### src/rtl/msg_schedule_if.sv
`default_nettype none
// ============================================================================
//  Module   : msg_schedule_if
//  Purpose  : Stream interface for the SHA-256 message-schedule expander.
//             Carries the block-start strobe, the 32-bit input word stream,
//             the 32-bit schedule word stream and the busy/done status.
//             Optional macro MSG_SCHED_IDX_EN adds the w_idx word index.
//  Revision : 1.0  initial release
// ============================================================================
interface msg_schedule_if;
    logic        start;
    logic        in_valid;
    logic [31:0] in_data;
    logic        in_ready;
    logic        w_valid;
    logic [31:0] w_data;
    logic        w_ready;
    logic        busy;
    logic        done;
`ifdef MSG_SCHED_IDX_EN
    logic [5:0]  w_idx;

    // Upstream/downstream side (drives block words, accepts schedule words)
    modport master (
        output start, in_valid, in_data, w_ready,
        input  in_ready, w_valid, w_data, busy, done, w_idx
    );

    // Expander side
    modport slave (
        input  start, in_valid, in_data, w_ready,
        output in_ready, w_valid, w_data, busy, done, w_idx
    );
`else
    // Upstream/downstream side (drives block words, accepts schedule words)
    modport master (
        output start, in_valid, in_data, w_ready,
        input  in_ready, w_valid, w_data, busy, done
    );

    // Expander side
    modport slave (
        input  start, in_valid, in_data, w_ready,
        output in_ready, w_valid, w_data, busy, done
    );
`endif
endinterface
`default_nettype wire

### src/rtl/msg_schedule.sv
`default_nettype none
// ============================================================================
//  Module   : msg_schedule
//  Purpose  : SHA-256 message-schedule expander. Takes sixteen 32-bit words
//             of one block and emits W[0..63] through a single output
//             register. W[0..15] pass through; W[16..63] come from a
//             16-word sliding window using the small-sigma functions.
//             Optional macro MSG_SCHED_IDX_EN adds the registered w_idx port.
//  Revision : 1.0  initial release
// ============================================================================

// Small sigma 0: rotr7 ^ rotr18 ^ shr3
module msg_schedule_sigma0 (
    input  wire logic [31:0] x,
    output logic      [31:0] y
);
    assign y = {x[6:0], x[31:7]} ^ {x[17:0], x[31:18]} ^ {3'b000, x[31:3]};
endmodule

module msg_schedule (
    input  wire logic       clk,
    input  wire logic       rst_n,
    msg_schedule_if.slave   bus
);
    typedef enum logic [1:0] {
        S_IDLE   = 2'd0,
        S_LOAD   = 2'd1,
        S_EXPAND = 2'd2
    } state_t;

    state_t      state;
    state_t      state_nx;

    logic [6:0]  t;              // words loaded into the output register
    logic [31:0] win [16];       // win[0] oldest .. win[15] newest
    logic        w_valid_q;
    logic [31:0] w_data_q;
    logic        done_q;

    logic        out_free;
    logic        load_acc;
    logic        gen_fire;
    logic        last_take;
    logic [31:0] sig0_val;
    logic [31:0] sig1_val;
    logic [31:0] w_new;
    logic [31:0] push_word;

    // Small sigma 1: rotr17 ^ rotr19 ^ shr10
    function automatic logic [31:0] sigma1(input logic [31:0] x);
        return {x[16:0], x[31:17]} ^ {x[18:0], x[31:19]} ^ {10'd0, x[31:10]};
    endfunction

    msg_schedule_sigma0 u_sigma0 (
        .x (win[1]),
        .y (sig0_val)
    );

    assign sig1_val = sigma1(win[14]);
    assign w_new    = sig1_val + win[9] + sig0_val + win[0];

    // The output register can take a new word when empty or being drained
    assign out_free  = !w_valid_q || bus.w_ready;
    assign load_acc  = (state == S_LOAD) && bus.in_valid && out_free;
    // t reaching 64 means W[63] is already registered; stop generating
    assign gen_fire  = (state == S_EXPAND) && out_free && !t[6];
    assign last_take = (state == S_EXPAND) && t[6] && w_valid_q && bus.w_ready;
    assign push_word = load_acc ? bus.in_data : w_new;

    assign bus.in_ready = (state == S_LOAD) && out_free;
    assign bus.w_valid  = w_valid_q;
    assign bus.w_data   = w_data_q;
    assign bus.busy     = (state != S_IDLE);
    assign bus.done     = done_q;

    // State register
    always_ff @(posedge clk or negedge rst_n) begin
        if (!rst_n) begin
            state <= S_IDLE;
        end else begin
            state <= state_nx;
        end
    end

    // Next-state decode
    always_comb begin
        state_nx = state;
        case (state)
            S_IDLE: begin
                if (bus.start) begin
                    state_nx = S_LOAD;
                end
            end
            S_LOAD: begin
                if (load_acc && (t == 7'd15)) begin
                    state_nx = S_EXPAND;
                end
            end
            S_EXPAND: begin
                if (last_take) begin
                    state_nx = S_IDLE;
                end
            end
            default: state_nx = S_IDLE;
        endcase
    end

    // Output register, sliding window and word counter
    always_ff @(posedge clk or negedge rst_n) begin
        if (!rst_n) begin
            t         <= 7'd0;
            w_valid_q <= 1'b0;
            w_data_q  <= 32'd0;
            done_q    <= 1'b0;
            for (int i = 0; i < 16; i++) begin
                win[i] <= 32'd0;
            end
        end else begin
            done_q <= last_take;
            if ((state == S_IDLE) && bus.start) begin
                t <= 7'd0;
            end
            if (load_acc || gen_fire) begin
                w_data_q  <= push_word;
                w_valid_q <= 1'b1;
                t         <= t + 7'd1;
                for (int i = 0; i < 15; i++) begin
                    win[i] <= win[i + 1];
                end
                win[15] <= push_word;
            end else if (bus.w_ready) begin
                w_valid_q <= 1'b0;
            end
        end
    end

`ifdef MSG_SCHED_IDX_EN
    logic [5:0] idx_q;

    // Index of the word currently held in the output register
    always_ff @(posedge clk or negedge rst_n) begin
        if (!rst_n) begin
            idx_q <= 6'd0;
        end else if (load_acc || gen_fire) begin
            idx_q <= t[5:0];
        end
    end

    assign bus.w_idx = idx_q;
`endif

endmodule
`default_nettype wire

### src/flat_wrapper.sv
// flat-port wrapper written by rule: the top's interface ports become plain ports
module msg_schedule_flat 
  (clk, rst_n, bus_start, bus_in_valid, bus_in_data, bus_w_ready, bus_in_ready, bus_w_valid, bus_w_data, bus_busy, bus_done);
  msg_schedule_if bus_i ();
  input  wire logic clk;
  input  wire logic rst_n;
  input wire logic [$bits(bus_i.start)-1:0] bus_start;
  input wire logic [$bits(bus_i.in_valid)-1:0] bus_in_valid;
  input wire logic [$bits(bus_i.in_data)-1:0] bus_in_data;
  input wire logic [$bits(bus_i.w_ready)-1:0] bus_w_ready;
  output wire logic [$bits(bus_i.in_ready)-1:0] bus_in_ready;
  output wire logic [$bits(bus_i.w_valid)-1:0] bus_w_valid;
  output wire logic [$bits(bus_i.w_data)-1:0] bus_w_data;
  output wire logic [$bits(bus_i.busy)-1:0] bus_busy;
  output wire logic [$bits(bus_i.done)-1:0] bus_done;
  assign bus_i.start = bus_start;
  assign bus_i.in_valid = bus_in_valid;
  assign bus_i.in_data = bus_in_data;
  assign bus_i.w_ready = bus_w_ready;
  assign bus_in_ready = bus_i.in_ready;
  assign bus_w_valid = bus_i.w_valid;
  assign bus_w_data = bus_i.w_data;
  assign bus_busy = bus_i.busy;
  assign bus_done = bus_i.done;
  msg_schedule u_core (.clk(clk), .rst_n(rst_n), .bus(bus_i));
endmodule
### config.mk
export PLATFORM = asap7
export DESIGN_NAME = msg_schedule_flat
export DESIGN_NICKNAME = d
export VERILOG_FILES = /design/src/rtl/msg_schedule_if.sv /design/src/rtl/msg_schedule.sv /design/src/flat_wrapper.sv
export SDC_FILE = /design/constraint.sdc
export NUM_CORES = 1
export LEC_CHECK = 0
export BUFFER_PORTS_ARGS = -buffer_cell BUFx3_ASAP7_75t_R
export CAP_MARGIN = 5
export CELL_PAD_IN_SITES_DETAIL_PLACEMENT = 1
export CELL_PAD_IN_SITES_GLOBAL_PLACEMENT = 1
export CORE_MARGIN = 2.5
export CORE_UTILIZATION = 53
export CORNER = BC
export DETAILED_ROUTE_END_ITERATION = 12
export GPL_TIMING_DRIVEN = 0
export PLACE_DENSITY_LB_ADDON = 0.1
export SETUP_SLACK_MARGIN = 10.0
export SYNTH_ARGS = -nofsm -noshare
export SYNTH_HDL_FRONTEND = slang
export SYNTH_SLANG_ARGS = --single-unit
### constraint.sdc
# times in ps, capacitances in fF
create_clock -name clk -period 475 [get_ports clk]
set_clock_uncertainty 10 [all_clocks]
set_input_delay 23.75 -clock clk [delete_from_list [all_inputs] [get_ports clk]]
set_output_delay 23.75 -clock clk [all_outputs]
set_load 2 [all_outputs]
# Word-level counts from Yosys, hierarchy flattened
# Index checks and enable logic that the tools add are counted.
totals:
  register_bits: 523
  in_bits: 37
  wordCells: 62
  out_inout_bits: 36
classes:
  n_eq_ne: 6
  n_reduce_logical: 19
  add_sub_neg: 4
  bitwise_logic: 4
  muxes: 9
op_table:
  columns: ["op", "count"]
  rows:
  - ["$add A32 B32 Y32", 3]
  - ["$xor A32 B32 Y32", 2]
  - ["$mux W32", 1]
  - ["$xor A32 B22 Y32", 1]
  - ["$xor A32 B29 Y32", 1]
  - ["$mux W7", 2]
  - ["$logic_and A1 B1 Y1", 10]
  - ["$add A7 B1 Y7 const B", 1]
  - ["$eq A7 B4 Y1 const B", 1]
  - ["$mux W2", 3]
  - ["$pmux W2 S3", 1]
  - ["$reduce_bool A2 Y1", 3]
  - ["$ne A2 B2 Y1 const B", 2]
  - ["$reduce_and A3 Y1", 1]
  - ["$eq A2 B1 Y1 const B", 1]
  - ["$eq A2 B2 Y1 const B", 1]
  - ["$logic_not A1 Y1", 2]
  - ["$logic_not A2 Y1", 1]
  - ["$logic_or A1 B1 Y1", 2]
  - ["$mux W1", 2]
  - ["$ne A2 B1 Y1 const B", 1]

# Depth between registers and ports, before layout
# Gate-level depths: netlist of run 1.
depth:
  word_depth: 6
  ltp_mapped: 16
  ltp_nobuf: 15

# Hierarchy
# From an unflattened synthesis of run 1, not the netlist that was laid out.
hier_totals:
  hier_cells: 2409
  area_unflattened_um2: 391.983
by_module_without_submodules:
  columns: ["module", "instances", "cells_each", "area_each_um2", "seq_area_each_um2"]
  rows:
  - ["msg_schedule", 1, 2348, 381.354, 198.259]
  - ["msg_schedule_sigma0", 1, 61, 10.629, 0.000]

# Worst setup path before layout of run 1
# Ideal clock, no wire load.
synth_timing:
  kind: "reg2reg"
  startpoint: "reg u_core.win[468] (netlist bit)"
  endpoint: "reg u_core.win[28] (netlist bit)"
  arrival_time_ps: 426.5
  setup_time_ps: 14.7
  stages_incl_launch_ff: 14
  period_less_slack_ps: 451.3
  setup_slack_ps: 23.7
  cell_sequence: "DFFASRHQNx1 > BUFx2 > XNOR2x2 > XNOR2x2 > FAx1 > FAx1 > XOR2x2 > NAND2x1 > OR3x1 > OR4x1 > OA211x2 > OR4x1 > OAI21x1 > OA31x2"
synth_between:
  elab_chain_cells: 5
synth_rtl:
  columns: ["item", "line_no", "source"]
  rows:
  - ["start: declaration", "msg_schedule.sv:35", "logic [31:0] win [16];"]
  - ["start signal: indexed assignment", "msg_schedule.sv:128", "win[i] <= win[i + 1];"]
  - ["$xor A32 B32 Y32", "msg_schedule.sv:17", "assign y = {x[6:0], x[31:7]} ^ {x[17:0], x[31:18]} ^ {3'b000, x[31:3]};"]
  - ["$xor A32 B29 Y32 *", "msg_schedule.sv:17", null]
  - ["$add A32 B32 Y32 * (2 in a row)", "msg_schedule.sv:60", "assign w_new = sig1_val + win[9] + sig0_val + win[0];"]
  - ["$mux W32 *", "msg_schedule.sv:68", "assign push_word = load_acc ? bus.in_data : w_new;"]
# Mark *: on every way between the ends. The rest lies on a longest branch, timed or not.
# A chain may end at the register's enable or synchronous reset.

# Final worst setup path of run 1
layout_timing:
  startpoint: "reg u_core.win[57] (netlist bit)"
  endpoint: "reg u_core.win[28] (netlist bit)"
layout_between:
  elab_chain_cells: 6
layout_rtl:
  columns: ["item", "line_no", "source"]
  rows:
  - ["$xor A32 B32 Y32", "msg_schedule.sv:51", "return {x[16:0], x[31:17]} ^ {x[18:0], x[31:19]} ^ {10'd0, x[31:10]};"]
  - ["$xor A32 B22 Y32 *", "msg_schedule.sv:51", null]
  - ["$add A32 B32 Y32 * (3 in a row)", "msg_schedule.sv:60", null]
  - ["$mux W32 *", "msg_schedule.sv:68", null]
# Marked as above.

==> flow_summary_export.csv, run 1 <==
group,metric,value,unit
status,outcome,"finished with violations",
status,failed_checks,"slew limit, setup timing",
setup_path,slowest_stage,"FAx1",
cts,cts_made_buffers,28,
cts,clk_path_buf_depth,3,
setup_path,crit_type,"flip-flop to flip-flop",
global_routing,gr-total-overflow,0,
die,die_area,0.00104,mm²
detailed_routing,routedWlPerCell,2.79,µm
cts,h-tree-depth,1,
timing,holdWs,3.86,ps
yosys,synth_cells,2445,
finish,finalInstanceArea,465,µm²
timing,worstMarginPinSlew,379,ps
finish,area_growth,17.7,%
min_path,worstHoldEndpoint,"u_core.win[7]",
finish,diodes,0,
finish,drive_gt1_share,41.0,%
placement,hpwlAfterDp,7430,µm
global_routing,grt_max_degree,136,
detailed_routing,first_pass_iters,4,
setup_path,max_stage_delay,59,ps
timing,min_period,489,ps
setup_path,cp_cell_sequence,"XOR2x2 > XNOR2x2 > FAx1 > INVx1 > FAx1 > BUFx3 > OR3x1 > AO221x1 > OA211x2 > OR4x1 > OA211x2 > OR4x1 > OAI21x1 > OA31x2",
detailed_routing,vias_per_cell,7.28,
die,chipWidth,32.3,µm
run,maxCapViolCount,0,
detailed_routing,vias,26000,
setup_path,cp-end-kind,"flip-flop",
detailed_routing,wl,9940,µm
finish,postLayoutCoreUtil,63.2,%
yosys,synthArstFlopShare,100,%
die,core,736,µm²
finish,fin_nets,3394,
yosys,yosys.area_share.adder,3.96,%
die,ios,73,
placement,postPlaceCellArea,434,µm²
global_routing,grt_pass1_vias,24300,
yosys,synth_compound_area_share,18.5,%
cts,tritoncts,"done",
finish,fill_cells,5145,
setup_path,r2r_end,"u_core.win[28]",
detailed_routing,drt_iter0_drc,565,
timing,grt_setup_unrepaired,"yes",
finish,multiInputGateArea,176,µm²
yosys,synthSimpleGateAreaFrac,14.8,%
global_routing,grt.total_usage,11.3,%
setup_path,r2r_cells,14,
die,die-height,32.3,µm
die,start_util,53.7,%
placement,port_buffers,72,
setup_path,r2r_slack,-14,ps
timing,finalMaxSlewViolations,71,
yosys,ys_ff_latch,523,
global_routing,grt_pass1_wl,14800,µm
yosys,synth.distinct_cells,41,
timing,final_hold_viol_count,0,
yosys,synthXorXnorAreaFrac,7.30,%
setup_path,worst-path-max-fanout,6,
yosys,synth_comb_area_leader,"compound AO/OA/AOI/OAI gates",
min_path,min_from,"bus_in_data[7]",
setup_path,critPathArrivalTime,543,ps
timing,fin_ws,-13.6,ps
setup_path,start_kind,"flip-flop",
placement,place_congestion,0.624,
cts,clk_pin_slew,20,ps
min_path,hp-class,"primary input to flip-flop",
yosys,ys.flop_type,"DFFASRHQNx1",
detailed_routing,drc,0,
yosys,postSynthAreaPerCell,0.162,µm²
cts,root_buffer,"BUFx8",
timing,fmax,2050,MHz
die,rows,100,
finish,register_area,198,µm²
setup_path,r2r_start,"u_core.win[57]",
min_path,min_path_cells,6,
cts,cts_sinks,523,
timing,finalSetupTns,-19.9,ps
yosys,ys_seq_area_share,50.1,%
timing,timing.final.crit_share,103,%
detailed_routing,route.antenna.remaining_nets,0,
yosys,synth_area,395,µm²
timing,setup_violations,4,
setup_path,critical_path_required,530,ps
yosys,synth_warnings,1,
cts,clock_latency,84,ps
timing,maxSlewHeadroom,-18.4,%
==> layout by cell type, fill, tap and decap left out, drive strengths merged, types with 10 or more instances in the layout <==
cell	instances
OR2	41
BUF	524
AND3	18
AOI21	373
XOR2	79
OR3	28
MAJ	23
DFFASRHQN	523
AO21	39
OA211	20
NAND2	158
OA21	167
FA	62
AND4	10
OAI21	10
XNOR2	100
TIEHI	523
INV	173
NOR2	11
AND2	382
==> synthesized netlist by cell type (2+ instances only) <==
master | n | area share (%)
DFFASRHQNx1 | 523 | 50
AND2x2 | 382 | 8.5
AOI21x1 | 373 | 11
BUFx2 | 182 | 3.4
OA21x2 | 167 | 4.3
INVx1 | 165 | 1.8
NAND2x1 | 158 | 3.5
XNOR2x2 | 92 | 3.7
XOR2x2 | 76 | 3.1
FAx1 | 62 | 3.2
OR2x2 | 40 | 0.89
AO21x1 | 39 | 0.86
OR3x1 | 28 | 0.62
MAJx2 | 23 | 0.76
OA211x2 | 20 | 0.59
AND3x1 | 17 | 0.38
NOR2x1 | 11 | 0.24
AND4x1 | 10 | 0.26
OAI21x1 | 10 | 0.30
AO221x1 | 9 | 0.33
OR4x1 | 9 | 0.23
XNOR2x1 | 8 | 0.35
OA22x2 | 6 | 0.22
OA31x2 | 5 | 0.28
AO22x1 | 4 | 0.13
AND5x1 | 3 | 0.089
AOI211x1 | 3 | 0.13
BUFx3 | 3 | 0.066
XOR2x1 | 3 | 0.13
AO211x2 | 2 | 0.12
OAI22x1 | 2 | 0.074
==> critical path, delay by kind of cell (launching register included) <==
family	cells	cell delay, ps
compound gates	5	117
fa+ha+maj	2	107
simple gates	3	82
xor+xnor	2	60
flops	1	55
buf+inv	2	35
==> stage by stage <==
stage	instances	worst slack, ps
floorplan	2967	23.7
global placement	3290	-58.3
detailed placement	3294	-45.6
CTS	3544	1.57
global route	3567	-10.2
finish	3567	-13.6
==> state kept, by name (all words and copies together), names as in the netlist <==
register / count
u_core.bus.w_valid: 1
u_core.t: 7
u_core.bus.done: 1
u_core.state: 2
u_core.win: 512
==> timing repair <==
action / CTS / global route
hold endpoints to repair: 211 / 1
setup buffers: 54 / 23
pin swaps: 28 / 52
setup endpoints to repair: 24 / 20
hold buffers: 145 / 1
==> worst max-delay path by stage <==
stage,slack [ps],depth (start not counted),from,to
final,-14,14,u_core.win[57],u_core.win[28]
after global routing,-10,15,u_core.win[472],u_core.win[28]
after CTS,2,14,u_core.win[55],u_core.win[28]
after detailed placement,-46,13,u_core.win[56],u_core.win[28]
after global placement,-58,1,rst_n,u_core.t[6]
after floorplan,24,13,u_core.win[468],u_core.win[28]
==> per-layer routing <==
metal / global-route usage [%] / wire length, µm / share of wire, %
M2: 24.2 / 3240 / 33
M3: 25.8 / 5410 / 54
M4: 2.72 / 1030 / 10
M5: 1.79 / 249 / 2.5
M6: 0 / 0 / 0
M7: 0 / 0 / 0
==> area by class of cell <==
| type | count | share of cell area (%) |
|---|---|---|
| inverter | 166 | 1.56 |
| buffer | 186 | 2.99 |
| clock buffer | 40 | 2.37 |
| tie | 523 | 4.92 |
| sequential | 523 | 42.6 |
| tap | 251 | 1.57 |
| multi-input combinational | 1569 | 37.9 |
| clock inverter | 11 | 0.482 |
| timing repair buffer | 298 | 5.61 |
==> kinds of logic after synthesis <==
group | count (synthesis)
XOR/XNOR | 179
adder cells (fa/ha/maj) | 85
AND/OR/NAND/NOR | 662
other | 1
buffers and inverters | 352
flip-flops | 523
AO/OA/AOI/OAI | 643
Power of run 1 is left out: the tool's default activity adds up to more than one toggle a clock period on the data nets, which glitch-free logic cannot reach.
==> run 2, diff against run 1 <==
CELL_PAD_IN_SITES_DETAIL_PLACEMENT = default   (was 1)
CELL_PAD_IN_SITES_GLOBAL_PLACEMENT = default   (was 1)
CORE_UTILIZATION = 55   (was 53)
PLACE_DENSITY = 0.74   (was default)
PLACE_DENSITY_LB_ADDON = default   (was 0.1)
==> flow_summary_export.csv, run 2 (synthesis results as in run 1) <==
group,metric,value,unit
detailed_routing,routedWlPerCell,2.49,µm
setup_path,critPathArrivalTime,531,ps
run,maxCapViolCount,0,
cts,cts_sinks,523,
timing,grt_setup_unrepaired,"yes",
status,failed_checks,"setup timing",
finish,fin_nets,3382,
finish,area_growth,17.2,%
timing,worstMarginPinSlew,300,ps
detailed_routing,wl_m3,4660,µm
global_routing,use_m4,2.49,%
global_routing,grt.busiest_layer,"M2",
setup_path,start_kind,"flip-flop",
finish,top_regs,"u_core.win (512), u_core.t (7), u_core.state (2)",
finish,postLayoutCoreUtil,65.5,%
detailed_routing,wl_m2,2880,µm
timing,fin_ws,-1.08,ps
global_routing,grt_pass1_vias,22800,
die,die-height,31.8,µm
finish,diodes,0,
placement,port_buffers,72,
timing,timing.final.crit_share,100,%
die,core,707,µm²
finish,regMostFlops,"u_core.win",
timing,final_hold_viol_count,0,
timing,min_period,476,ps
finish,largest_reg_flops,512,
detailed_routing,vias,25500,
setup_path,critical_path_required,530,ps
global_routing,grt_pass1_wl,13200,µm
finish,fill_cells,3403,
detailed_routing,route.antenna.remaining_nets,0,
finish,drive_gt1_share,40.7,%
placement,post-place-ws,-33.1,ps
cts,clk_pin_slew,15,ps
min_path,hp-class,"primary input to flip-flop",
global_routing,grt_max_degree,166,
global_routing,grtUsagem3,22.6,%
cts,h-tree-depth,1,
detailed_routing,wl_m4,1080,µm
setup_path,crit_type,"flip-flop to flip-flop",
cts,root_buffer,"BUFx8",
die,chipWidth,31.8,µm
global_routing,grt.total_usage,10.3,%
finish,final_cell_mix,"DFFASRHQNx1, TIEHIx1, AND2x2, AOI21x1, BUFx2",
global_routing,gr-usage-m2,23.3,%
die,rows,98,
cts,cts_made_buffers,28,
global_routing,gr-total-overflow,0,
detailed_routing,vias_per_cell,7.18,
timing,setup_violations,1,
setup_path,worst-path-max-fanout,7,
placement,hpwlAfterDp,6790,µm
detailed_routing,drc,0,
cts,tritoncts,"done",
placement,place_congestion,0.633,
timing,maxSlewHeadroom,6.24,%
status,outcome,"finished with violations",
setup_path,cp-end-kind,"flip-flop",
die,ios,73,
die,start_util,55.9,%
die,die_area,0.00101,mm²
cts,clock_latency,80,ps
detailed_routing,wl,8830,µm
cts,clk_path_buf_depth,3,
timing,fmax,2100,MHz
detailed_routing,drt_iter0_drc,731,
detailed_routing,first_pass_iters,6,
timing,finalMaxSlewViolations,0,
[run 2: changes by cell type in the layout (fill, tap and decap cells not counted), moves of 2 or more]
cell,change
BUFx6f,+2
BUFx8,-3
BUFx3,-5
INVx4,-4
INVx3,+3
BUFx2,-4
BUFx16f,+2
[run 2: critical path: stages, from the launching register on]
cell and delay [ps]:
DFFASRHQNx1 48, BUFx3 20, XNOR2x2 22, XNOR2x2 29, FAx1 53, FAx1 76
BUFx3 24, XOR2x2 31, AND4x1 31, AND4x1 25, AO211x2 23, AO21x2 20
XOR2x2 28, OA21x2 16
[run 2: cell type report]
cell class	instances	area, µm²	area share (%)
multi-input combinational	1569	176	38.0
sequential	523	198	42.8
clock buffer	43	11.2	2.42
tie	523	22.9	4.94
clock inverter	8	1.18	0.255
tap	246	7.17	1.55
inverter	166	7.28	1.57
buffer	186	13.9	2.99
timing repair buffer	286	25.4	5.47
[run 2: worst paths after layout]
path / slack (ps) / endpoint / cells after the start / startpoint
max in group asynchronous: 187 / u_core.win[8] / 10 / rst_n
setup / recovery: -1 / u_core.win[23] / 13 / u_core.win[60]
setup reg to reg: -1 / u_core.win[23] / 13 / u_core.win[60]
hold / removal: 7 / u_core.win[13] / 6 / bus_in_data[13]
min in group asynchronous: 12 / u_core.win[305] / 7 / rst_n
hold reg to reg: 29 / u_core.win[254] / 1 / u_core.win[254]
[run 2: metal layers]
| metal | vias up | share of wire, % |
|---|---|---|
| M2 | 14700 | 33 |
| M5 | 0 | 2.4 |
| M6 | 0 | 0 |
| M7 | - | 0 |
| M4 | 158 | 12 |
| M1 | 8840 | - |
| M3 | 1786 | 53 |
[run 2: timing repair]
action                                  4_1_cts  5_1_grt
gates resized for setup                       7        7
endpoints found under the hold margin       164        4
hold buffers                                132        4
endpoints found under the setup margin       23       21
pin swaps                                    34       51
setup buffers                                41       34
[run 2: per-stage QoR]
| stage | setup TNS, ps | instance area [µm²] | hold slack, ps | cells |
|---|---|---|---|---|
| finish | -1.08 | 463 | 6.52 | 3550 |
| global route | -13.2 | 463 | 3.92 | 3550 |
| CTS | 0 | 459 | 0.845 | 3512 |
| detailed placement | -222 | 433 | 19.4 | 3288 |
| global placement | -12302 | 432 | 27.0 | 3285 |
| floorplan | 0 | 418 | -3.15 | 2967 |
Power of run 2 is left out for the same reason.
==> run 3, diff against run 2 <==
BUFFER_PORTS_ARGS = -buffer_cell BUFx4_ASAP7_75t_R   (was -buffer_cell BUFx3_ASAP7_75t_R)
==> flow_summary_export.csv, run 3 (synthesis results as in run 1) <==
group,metric,value,unit
finish,multiInputGateArea,176,µm²
finish,regMostFlops,"u_core.win",
die,start_util,55.9,%
cts,tritoncts,"done",
cts,cts_made_buffers,28,
die,die_area,0.00101,mm²
global_routing,grt_max_degree,158,
finish,fin_nets,3364,
detailed_routing,first_pass_iters,6,
setup_path,worstSetupEndpoint,"u_core.win[28]",
finish,register_area,198,µm²
timing,finalMaxSlewViolations,0,
detailed_routing,wl,8900,µm
setup_path,worstSetupPathDepth,13,
finish,fill_cells,3482,
min_path,hp-class,"primary input to flip-flop",
setup_path,critical_path_required,526,ps
setup_path,r2r_cells,13,
timing,maxSlewHeadroom,7.33,%
finish,diodes,0,
setup_path,crit_type,"flip-flop to flip-flop",
placement,hpwlAfterDp,6820,µm
timing,setup_violations,2,
die,core,707,µm²
cts,h-tree-depth,1,
cts,clk_pin_slew,15,ps
timing,fmax,2100,MHz
finish,fin_cells,3533,
detailed_routing,drc,0,
placement,placedCellCount,3288,
finish,drive_gt1_share,40.3,%
detailed_routing,route.antenna.remaining_nets,0,
finish,largest_reg_flops,512,
finish,area_growth,17.1,%
cts,cts_sinks,523,
timing,final_hold_viol_count,0,
global_routing,grt_pass1_vias,22800,
die,ios,73,
status,outcome,"finished with violations",
detailed_routing,routedWlPerCell,2.52,µm
finish,final_cell_mix,"DFFASRHQNx1, TIEHIx1, AND2x2, AOI21x1, BUFx2",
setup_path,cp_cell_sequence,"XNOR2x2 > XNOR2x2 > FAx1 > FAx1 > BUFx3 > XOR2x2 > NAND2x1 > OR3x1 > OR4x1 > OA211x2 > OR4x1 > OAI21x1 > OA31x2",
placement,port_buffers,72,
timing,worstMarginPinSlew,297,ps
setup_path,slowest_stage,"FAx1",
setup_path,start_kind,"flip-flop",
finish,top_regs,"u_core.win (512), u_core.t (7), u_core.state (2)",
timing,min_period,477,ps
setup_path,cp-end-kind,"flip-flop",
run,maxCapViolCount,0,
detailed_routing,drt_iter0_drc,589,
global_routing,gr-total-overflow,0,
setup_path,critPathArrivalTime,529,ps
status,failed_checks,"setup timing",
timing,finalSetupTns,-3.97,ps
cts,root_buffer,"BUFx8",
timing,timing.final.crit_share,100,%
placement,post-place-ws,-29.7,ps
die,die-height,31.8,µm
setup_path,critical-path-top-delay-family,"adder cells",
cts,clk_path_buf_depth,3,
setup_path,startpoint,"u_core.win[55]",
setup_path,r2r_start,"u_core.win[55]",
placement,place_congestion,0.634,
setup_path,max_stage_delay,64,ps
cts,clock_latency,79,ps
setup_path,r2r_end,"u_core.win[28]",
die,rows,98,
setup_path,r2r_slack,-2,ps
detailed_routing,vias_per_cell,7.18,
die,chipWidth,31.8,µm
setup_path,critPathBufInv,1,
timing,fin_ws,-2.21,ps
timing,grt_setup_unrepaired,"yes",
setup_path,worst-path-max-fanout,4,
global_routing,grt.total_usage,10.4,%
detailed_routing,vias,25400,
global_routing,grt_pass1_wl,13300,µm
## run 3: cell types whose count changed in the layout (fill, tap and decap cells not counted), moves of 3 or more
cell    previous run  this run
BUFx2            312       279
BUFx4              0        71
BUFx3            153        93
BUFx12             8         5
INVx3              4         8
## run 3: layout make-up
type,instances,share of cell area (%)
Clock buffer,35,2.17
Inverter,166,1.57
Timing Repair Buffer,268,5.38
Buffer,186,3.01
Tie cell,523,4.94
Sequential cell,523,42.8
Clock inverter,17,0.516
Tap cell,246,1.55
Multi-Input combinational cell,1569,38.0
## run 3: worst min-delay path, delay by kind of cell
family	cells	cell delay (ps)
buffers and inverters	2	27
AO/OA/AOI/OAI	2	36
AND/OR/NAND/NOR	1	15
## run 3: worst min path at each step
stage / startpoint / end / slack [ps] / cells past startpoint
CTS: bus_in_data[30] / u_core.win[30] / 0.1 / 5
detailed placement: rst_n / u_core.win[341] / 24 / 1
global placement: u_core.win[287] / u_core.win[287] / 29 / 1
global route: bus_in_data[13] / u_core.win[13] / 0.07 / 5
finish: bus_in_data[10] / u_core.win[10] / 4 / 5
floorplan: rst_n / u_core.bus.done / -3 / 0
## run 3: metrics by stage
stage	instance area, µm²	utilization (%)	hold slack, ps
final	463	65.5	3.59
after global routing	463	65.5	0.0691
after CTS	459	64.9	0.103
after detailed placement	434	61.4	23.5
after global placement	433	61.2	28.5
after floorplan	418	-	-3.15
## run 3: metal layers
layer / vias to the layer above / part of all wire (%) / wire length (µm) / GRT usage [%]
M7: - / 0 / 0 / 0
M2: 14600 / 32 / 2890 / 23.3
M1: 8806 / - / - / -
M3: 1763 / 53 / 4690 / 22.7
M6: 0 / 0 / 0 / 0
M4: 168 / 12 / 1080 / 2.83
M5: 2 / 2.7 / 241 / 1.60
## run 3: timing repair
| action | 4_1_cts | 5_1_grt |
|---|---|---|
| hold buffers | 110 | 0 |
| pin swaps | 23 | 43 |
| cloned | 0 | 0 |
| endpoints found under the setup margin | 24 | 17 |
| setup buffers | 44 | 37 |
| endpoints found under the hold margin | 204 | 0 |
Power of run 3 is left out for the same reason.
